## src/rtl/led_display_package.sv

```systemverilog
// Shared types for the LED display pipeline: row data layout, HUB75 pin bundle
// and row-driver FSM states.
package led_display_package;

  localparam int unsigned GL_NUM_COL_PIXELS = 64;
  localparam int unsigned GL_COL_IDX_W      = $clog2(GL_NUM_COL_PIXELS);
  localparam int unsigned GL_ROW_ADDR_W     = 4;

  typedef struct packed {
    logic [GL_NUM_COL_PIXELS-1:0] blue;
    logic [GL_NUM_COL_PIXELS-1:0] green;
    logic [GL_NUM_COL_PIXELS-1:0] red;
  } rgb_half_t;

  typedef struct packed {
    rgb_half_t top;
    rgb_half_t bot;
  } rgb_row_t;

  localparam int unsigned GL_RGB_ROW_W = $bits(rgb_row_t);

  typedef enum logic [2:0] {
    ST_IDLE,
    ST_SHIFT,
    ST_WAIT_DISP,
    ST_BLANK,
    ST_LATCH,
    ST_UNBLANK
  } row_drv_state_t;

  typedef struct packed {
    logic                     bclk;
    logic                     lat;
    logic                     oe_n;
    logic [GL_ROW_ADDR_W-1:0] addr;
    logic [2:0]               rgb_top;
    logic [2:0]               rgb_bot;
  } hub75_pins_t;

  // {blue, green, red} of one column, in HUB75 pin order.
  function automatic logic [2:0] pixel_at(input rgb_half_t h,
                                          input logic [GL_COL_IDX_W-1:0] c);
    return {h.blue[c], h.green[c], h.red[c]};
  endfunction

endpackage

```

## src/rtl/led_display_bclk_gen.sv

```systemverilog
// Phase timer for the HUB75 bit clock: H cycles per phase, toggling level.
// Also reused to time the latch pulse. Held in the low phase while disabled.
module led_display_bclk_gen #(
  parameter int unsigned H = 2
) (
  input  logic clk_in,
  input  logic n_reset_in,
  input  logic en,
  output logic phase_hi,
  output logic phase_end
);

  localparam int unsigned CW = (H > 1) ? $clog2(H) : 1;

  logic [CW-1:0] cnt;

  assign phase_end = en && (cnt == CW'(H - 1));

  always_ff @(posedge clk_in or negedge n_reset_in) begin
    if (!n_reset_in) begin
      cnt      <= '0;
      phase_hi <= 1'b0;
    end else if (!en) begin
      cnt      <= '0;
      phase_hi <= 1'b0;
    end else if (phase_end) begin
      cnt      <= '0;
      phase_hi <= ~phase_hi;
    end else begin
      cnt <= cnt + 1'b1;
    end
  end

endmodule

```

## src/rtl/led_display_row_driver.sv

```systemverilog
// HUB75 row driver: buffers one row, shifts it out on a divided bit clock while
// the previous row stays lit, then blanks, latches, updates address, unblanks.
module led_display_row_driver
  import led_display_package::*;
#(
  parameter int unsigned SYS_CLK_FREQ   = 100_000_000,
  parameter int unsigned BCLK_FREQ      = 21_000_000,
  parameter int unsigned DISPLAY_CYCLES = 2000,
  parameter int unsigned BLANK_CYCLES   = 2,
  parameter bit          SIMULATION     = 1'b0
) (
  input  logic                     clk_in,
  input  logic                     n_reset_in,
  input  rgb_row_t                 row_in,
  input  logic                     row_valid_in,
  output logic                     row_ready_out,
  input  logic [GL_ROW_ADDR_W-1:0] row_address_in,
  output logic                     bclk_out,
  output logic [2:0]               rgb_top_out,
  output logic [2:0]               rgb_bot_out,
  output logic                     lat_out,
  output logic                     oe_n_out,
  output logic [GL_ROW_ADDR_W-1:0] addr_out,
  output logic                     busy_out
);

  localparam int unsigned H_DIV   = SYS_CLK_FREQ / (2 * BCLK_FREQ);
  localparam int unsigned H       = (H_DIV < 1) ? 1 : H_DIV;
  localparam int unsigned DISP_N  = SIMULATION ? 64 : DISPLAY_CYCLES;
  localparam int unsigned TW      = $clog2(DISP_N + 1);
  localparam int unsigned BLANK_N = (BLANK_CYCLES < 1) ? 1 : BLANK_CYCLES;
  localparam int unsigned BW      = (BLANK_N > 1) ? $clog2(BLANK_N) : 1;

  row_drv_state_t           state;
  hub75_pins_t              pins;
  rgb_row_t                 in_row;
  logic [GL_ROW_ADDR_W-1:0] in_addr;
  rgb_row_t                 shift_row;
  logic [GL_ROW_ADDR_W-1:0] pend_addr;
  logic [GL_COL_IDX_W-1:0]  col;
  logic [BW-1:0]            dcnt;
  logic [TW-1:0]            timer;
  logic                     lit;
  logic                     gen_en;
  logic                     phase_hi;
  logic                     phase_end;

  assign gen_en = (state == ST_SHIFT) || (state == ST_LATCH);

  led_display_bclk_gen #(.H(H)) u_bclk_gen (
    .clk_in     (clk_in),
    .n_reset_in (n_reset_in),
    .en         (gen_en),
    .phase_hi   (phase_hi),
    .phase_end  (phase_end)
  );

  assign bclk_out    = pins.bclk;
  assign lat_out     = pins.lat;
  assign oe_n_out    = pins.oe_n;
  assign addr_out    = pins.addr;
  assign rgb_top_out = pins.rgb_top;
  assign rgb_bot_out = pins.rgb_bot;

  // Row payload needs no reset; row_ready_out alone tracks buffer occupancy.
  always_ff @(posedge clk_in) begin
    if (row_valid_in && row_ready_out) begin
      in_row  <= row_in;
      in_addr <= row_address_in;
    end
  end

  always_ff @(posedge clk_in or negedge n_reset_in) begin
    if (!n_reset_in) begin
      state         <= ST_IDLE;
      pins          <= '{bclk: 1'b0, lat: 1'b0, oe_n: 1'b1, addr: '0,
                         rgb_top: '0, rgb_bot: '0};
      row_ready_out <= 1'b1;
      busy_out      <= 1'b0;
      shift_row     <= '0;
      pend_addr     <= '0;
      col           <= '0;
      dcnt          <= '0;
      timer         <= '0;
      lit           <= 1'b0;
    end else begin
      if (timer != '0) timer <= timer - 1'b1;
      if (row_valid_in && row_ready_out) row_ready_out <= 1'b0;

      case (state)
        ST_IDLE: begin
          if (!row_ready_out) begin
            shift_row     <= in_row;
            pend_addr     <= in_addr;
            col           <= GL_COL_IDX_W'(GL_NUM_COL_PIXELS - 1);
            pins.rgb_top  <= pixel_at(in_row.top, GL_COL_IDX_W'(GL_NUM_COL_PIXELS - 1));
            pins.rgb_bot  <= pixel_at(in_row.bot, GL_COL_IDX_W'(GL_NUM_COL_PIXELS - 1));
            row_ready_out <= 1'b1;
            busy_out      <= 1'b1;
            state         <= ST_SHIFT;
          end
        end
        ST_SHIFT: begin
          // Next column is presented on the same edge that drops bclk.
          if (phase_end) begin
            if (!phase_hi) begin
              pins.bclk <= 1'b1;
            end else begin
              pins.bclk <= 1'b0;
              if (col == '0) begin
                state <= ST_WAIT_DISP;
              end else begin
                col          <= col - 1'b1;
                pins.rgb_top <= pixel_at(shift_row.top, col - 1'b1);
                pins.rgb_bot <= pixel_at(shift_row.bot, col - 1'b1);
              end
            end
          end
        end
        ST_WAIT_DISP: begin
          if (timer == '0 || !lit) begin
            pins.oe_n <= 1'b1;
            pins.addr <= pend_addr;
            dcnt      <= '0;
            state     <= ST_BLANK;
          end
        end
        ST_BLANK: begin
          if (dcnt == BW'(BLANK_N - 1)) begin
            pins.lat <= 1'b1;
            state    <= ST_LATCH;
          end else begin
            dcnt <= dcnt + 1'b1;
          end
        end
        ST_LATCH: begin
          if (phase_end) begin
            pins.lat <= 1'b0;
            dcnt     <= '0;
            state    <= ST_UNBLANK;
          end
        end
        ST_UNBLANK: begin
          if (dcnt == BW'(BLANK_N - 1)) begin
            pins.oe_n <= 1'b0;
            lit       <= 1'b1;
            timer     <= TW'(DISP_N);
            busy_out  <= 1'b0;
            state     <= ST_IDLE;
          end else begin
            dcnt <= dcnt + 1'b1;
          end
        end
        default: state <= ST_IDLE;
      endcase
    end
  end

endmodule

```

## config.mk

```make
export PLATFORM = asap7
export DESIGN_NAME = led_display_row_driver
export DESIGN_NICKNAME = d
export VERILOG_FILES = /design/src/rtl/led_display_package.sv /design/src/rtl/led_display_bclk_gen.sv /design/src/rtl/led_display_row_driver.sv
export SDC_FILE = /design/constraint.sdc
export NUM_CORES = 1
export LEC_CHECK = 0
export BUFFER_PORTS_ARGS = -buffer_cell BUFx2_ASAP7_75t_R
export CORE_MARGIN = 1
export CORE_UTILIZATION = 30
export CORNER = BC
export CTS_CLUSTER_DIAMETER = 20
export DETAILED_ROUTE_END_ITERATION = 8
export MAX_ROUTING_LAYER = M5
export PLACE_DENSITY = 0.46
export SLEW_MARGIN = 5
export SYNTH_ARGS = -nofsm -noshare
export SYNTH_HDL_FRONTEND = slang
export SYNTH_SLANG_ARGS = --single-unit
```

## constraint.sdc

```tcl
# times in ps, capacitances in fF
create_clock -name clk_in -period 810 [get_ports clk_in]
set_clock_uncertainty 20 [all_clocks]
set_input_delay 0 -clock clk_in [delete_from_list [all_inputs] [get_ports clk_in]]
set_output_delay 0 -clock clk_in [all_outputs]
set_load 3 [all_outputs]
```

* Word level (Yosys, flattened, before mapping)
Index checks and enable logic that the tools add are counted.
Widths: inputs -> output; s select.
** Storage, ports and cells
- Bits in registers :: 815
- Bits in latches :: 0
- RAM bits :: 0
- Memory bits (read-only) :: 0
- Input port bits :: 391
- Output and inout bits :: 15
- Word-level logic and storage cells :: 129
- Memories kept :: 0
** Cells by class
- $add $sub $neg :: 4
- Multipliers :: 0
- Divide/modulo/power cells :: 0
- $lt $le $gt $ge :: 1
- Eq/ne operators :: 15
- Shift-type cells :: 0
- Multiplexer cells :: 53
- Bitwise operators :: 2
- Reduce and logical (&&, ||, !) cells :: 25
** Operator list (number)
- $mux 6 :: 8
- $bmux 1 s6 :: 6
- $mux 11 :: 3
- $mux 3 :: 8
- $pmux 6 s2 :: 2
- $mux 1 :: 20
- $pmux 3 s6 :: 1
- $ne 2x2->1 const B :: 8
- $reduce_and 3->1 :: 4
- $logic_not 11->1 :: 1
- $reduce_bool 11->1 :: 1
- $sub 11x1->11 const B :: 1
- $reduce_and 2->1 :: 4
- $reduce_and 8->1 :: 1
- $reduce_bool 2->1 :: 4
- $lt 6x7->1 const B :: 1
- $eq 3x2->1 const B :: 2
- $eq 3x3->1 const B :: 2
- $logic_not 6->1 :: 1
- $pmux 1 s2 :: 3
- $sub 6x1->6 const B :: 1
- $mux 5 :: 1
- $reduce_and 5->1 :: 1
- $ne 2x1->1 const B :: 2
- other kinds (10) :: 14

* Logic depth before layout (Yosys ltp)
- Word-level depth :: 7
- Gate-level depth with buffers :: 11
- Gate-level depth less buffers :: 7

* Cells and area by module
From an unflattened synthesis, not the netlist that was laid out.
** Second synthesis, totals
- Cell total of the unflattened synthesis :: 3491
- Area, all modules :: 519.325 sq um
** By module, submodules not included
- led_display_row_driver :: instances 1, cells an instance 3482, area each 517.940 sq um, seq. area each 274.250 sq um
- led_display_bclk_gen :: instances 1, cells an instance 9, area each 1.385 sq um, seq. area each 0.758 sq um

* Least setup slack after synthesis
OpenSTA, ideal clock, no wires.
- Path type :: reg-to-reg
- Start :: register col[0]
- End :: register pins, in the netlist rgb_top_out[1]
- Arrival :: 246.0 ps
- Setup slack :: 538.2 ps
- Cell stages (with the launch flop) :: 9
- Period minus slack after synthesis :: 271.8 ps
- Cells stage by stage :: DFFASRHQNx1 > AND3x2 > XNOR2x2 > AND2x2 > BUFx6f > OA211x2 > OR4x1 > OR3x1 > AO32x1
** On the way
- Longest elaborated chain between the ends :: 7
- Elaborated cells on any way between the ends :: 10
- Those cells by class :: add/sub (1); eq/ne (1); mux (6); reduce/logical (2)
** RTL lines
- start: declaration :: RTL line led_display_row_driver.sv:40 : logic [GL_COL_IDX_W-1:0] col;
- start signal: assignment :: RTL line led_display_row_driver.sv:95 : col <= GL_COL_IDX_W'(GL_NUM_COL_PIXELS - 1);
- start signal: assignment :: RTL line led_display_row_driver.sv:113 : col <= col - 1'b1;
- $sub 6x1->6 :: RTL line led_display_row_driver.sv:114 : pins.rgb_top <= pixel_at(shift_row.top, col - 1'b1);
- $bmux 1 s6 :: RTL line led_display_package.sv:43 : return {h.blue[c], h.green[c], h.red[c]};
- $mux 1 (not written as such) :: RTL line led_display_package.sv:43
- $mux 6 :: RTL line led_display_row_driver.sv:110 : if (col == '0) begin
- $mux 6 :: RTL line led_display_row_driver.sv:106 : if (!phase_hi) begin
- $mux 6 :: RTL line led_display_row_driver.sv:105 : if (phase_end) begin
- $pmux 6 s2 :: RTL line led_display_row_driver.sv:90 : case (state)
- end signal: assignment :: RTL line led_display_row_driver.sv:76 : pins <= '{bclk: 1'b0, lat: 1'b0, oe_n: 1'b1, addr: '0,
- end: declaration :: RTL line led_display_row_driver.sv:35 : hub75_pins_t pins;
Several ways; a longest one is shown, not always the timed one. The select of a mux whose other input is x is not followed.
A chain may end at the register's enable or synchronous reset.

* Worst setup path after layout
- Start :: register row_ready_out
- End :: register in_row[111] in the netlist's numbering
** On the way
- Longest elaborated chain between the ends :: 1
** RTL lines
- start: declaration :: RTL line led_display_row_driver.sv:16 : output logic row_ready_out,
- start signal: assignment :: RTL line led_display_row_driver.sv:78 : row_ready_out <= 1'b1;
- start signal: assignment :: RTL line led_display_row_driver.sv:88 : if (row_valid_in && row_ready_out) row_ready_out <= 1'b0;
- start signal: assignment :: RTL line led_display_row_driver.sv:98 : row_ready_out <= 1'b1;
- $logic_and 1x1->1 :: RTL line led_display_row_driver.sv:67 : if (row_valid_in && row_ready_out) begin
- end signal: assignment :: RTL line led_display_row_driver.sv:68 : in_row <= row_in;
- end: declaration :: RTL line led_display_row_driver.sv:36 : rgb_row_t in_row;
Every way passes these cells.

==> out/qor.txt <==
First-pass GRT wire length = 21400 µm
Clk slew on worst S/H paths = 20 ps
CTS Hold Buffers Added = 914
Dpl cells = 4469
Slew Limit Fails = 0
Vias in the first global route = 35184
WP data required = 864 ps
DR vias/cell = 6.57
Ant. Diodes = 0
Yosys top cell by area = DFFASRHQNx1
# fillers = 8475
Largest net degree at the start of global routing = 124
Synth top area share = 0.312
Share of cells above drive strength 1 = 0.479
Final ANT Viol Nets = 0
Worst-Margin Slew = 293 ps
CP startpoint kind = flop
Synth unique cells = 37
P&R area growth vs syn = 40.4%
CP max FO = 123
# Post-CTS Setup Buffers = 0
Violated checks = hold timing
Post-Layout Cell Count = 6569
Nets = 6540
Flip-flop and latch area = 275 µm²
Final setup margin = 315 ps
Area of the multi-input gates = 216 µm²
Die area = 1900 µm²
Die span in x = 43.6 µm
Unrepaired setup endpoints after global routing = no
Final hold vios = 233
HP Class = primary input to flop
Power per Cell Area = 6100 nW/µm²
TritonCTS Sinks = 815
Total Routed Length = 16000 µm
Sequential share of the synthesized area = 0.530
Clk Latency, worst-skew pair = 81 ps
Initial DRC count = 878
Critical Path End Type = flop
Max Buffers Root-to-Sink = 3
Port buffer count = 405
Grt ovf = 0
LEAKAGE = 441 nW
Total track usage = 0.118
Via count = 43170
CTS Buf Count = 46
Achievable frequency = 2020 MHz
Dpl ws = 363 ps
Synth Cell Area = 519 µm²
Slew headroom = 0.0854
Row count = 153
Worst IR Drop VDD = 2700 µV
Crit Path Class = flop to flop
Routability Congestion = 0.583
Starting Density = 0.303
Yosys warnings = 1
CTS Root Cell = BUFx8
Minimum clock period = 495 ps
Hpwl dp = 9300 µm
Worst EP arrival = 549 ps
Hold Worst Slack = -53.9 ps
Sum Neg Setup Slack = 0 ps
Drt pass-1 iters = 4
CORE AREA = 1720 µm²
Period Utilization, post-route = 0.611
Outcome = complete, but fails checks
Syn avg cell area = 0.148 µm²
IO Pins = 406
Number of H-tree levels = 2
DR DRC count = 0
DR WL/cell = 2.44 µm
Cells after Synth = 3502
TritonCTS clock tree = done
Die Y = 43.6 µm
Final setup violation count = 0
Max Cap Violations = 0
Seq cells post-synth = 815
Synth area leaders = DFFASRHQNx1 (31%), DFFHQNx1 (22%), AO21x1 (7.5%)
==> area by class of cell <==
class                   count  area share
tie cells                 427      0.0256
flip-flops and latches    815       0.378
multi-input cells        2238       0.296
clock buffers              70      0.0242
repair buffers           2457       0.249
clock inverters            15     0.00200
well taps                 383      0.0153
inverters                 164     0.00989
==> critical path, cell delays in order, from the launching register on <==
cell         delay [ps]
DFFASRHQNx1         110
INVx1                56
AND2x6               53
BUFx6f               53
NOR2x1               23
AO21x1               21
BUFx2                15
BUFx2                12
BUFx2                12
==> final timing paths <==
check / from / to / slack [ps] / cells past startpoint
min in group asynchronous: n_reset_in / shift_row[355] / 3 / 8
min: row_in[284] / in_row[284] / -54 / 5
max reg2reg: row_ready_out / in_row[111] / 315 / 8
max in group asynchronous: n_reset_in / timer[0] / 578 / 10
max: row_ready_out / in_row[111] / 315 / 8
min reg2reg: shift_row[24] / shift_row[24] / 18 / 1
==> sequential cells by signal (all words and copies together), names as in the netlist <==
name and cells:
busy_out 1, row_ready_out 1, shift_row 384, pend_addr 4
dcnt 1, col 6, rgb_top_out 3, rgb_bot_out 3
bclk_out 1, in_row 384, timer 11, lat_out 1
in_addr 4, state 3, lit 1, u_bclk_gen.phase_hi 1
oe_n_out 1, addr_out 4, u_bclk_gen.cnt 1
==> metal layers <==
metal / track usage / vias to the layer above / wire, µm
M7: - / - / 0
M6: - / 0 / 0
M5: 0.0150 / 0 / 418
M4: 0.0152 / 337 / 868
M3: 0.182 / 1649 / 7980
M2: 0.230 / 24473 / 6760
M1: - / 16711 / -
==> power breakdown <==
| group | total (mW) | internal, mW | switching, mW |
|---|---|---|---|
| clock network | 1.18 | 0.615 | 0.570 |
| logic | 1.15 | 0.762 | 0.390 |
| registers | 2.11 | 1.86 | 0.247 |
| total | 4.44 | 3.24 | 1.21 |
==> synth_stat cells (all sizes together) <==
library cell and n:
AO32 13, OR5 8, OA211 141, INV 164
TIEHI 1, DFFHQN 388, OA31 1, OAI21 16
AND2 76, OA222 3, AOI21 263, XOR2 3
AO211 1, AO21 447, OA22 2, NAND2 263
AND5 1, OR3 40, AOI22 8, OA21 175
AOI221 6, AND4 6, AOI211 2, AO221 17
XNOR2 9, DFFASRHQN 427, OR2 5, OR4 15
AND3 312, NOR2 405, BUF 284
==> cells in the final DEF (no fill, tap or decap), drive strengths merged <==
master,instances
OA21,175
OR3,40
DFFASRHQN,427
AOI211,2
DFFHQN,388
BUF,2527
AOI22,8
OA222,3
OA31,1
TIEHI,427
OR2,5
NOR2,405
AO32,13
AOI221,6
OA211,141
AO211,1
OR4,15
AND2,76
AOI21,263
AND4,6
XNOR2,9
NAND2,263
AND3,312
AO21,447
OA22,2
CKINVDC,1
OR5,8
OAI21,16
XOR2,3
INV,178
AND5,1
AO221,17
==> stage by stage <==
step	hold slack [ps]	utilization	instance area, µm²	total power [mW]
6_report	-53.9	0.425	728	4.44
5_1_grt	-60.6	0.425	728	4.57
4_1_cts	-97.3	0.378	648	4.15
3_5_place_dp	-9.01	0.328	562	2.71
3_3_place_gp	-10.1	0.328	562	2.71
2_1_floorplan	-45.8	-	538	2.56
==> logic make-up (layout without fill, tap and decap cells) <==
family / Yosys count / after routing / share of synthesized area
AOI/OAI and AO/OA: 1095 / 1095 / 0.220
DFF: 815 / 815 / 0.530
xor gates and xnor gates: 12 / 12 / 0.00374
other: 1 / 427 / 0.0000843
and+or+nand+nor: 1131 / 1131 / 0.192
buffers and inverters: 448 / 2706 / 0.0547
(Power assumes the default switching activity.)
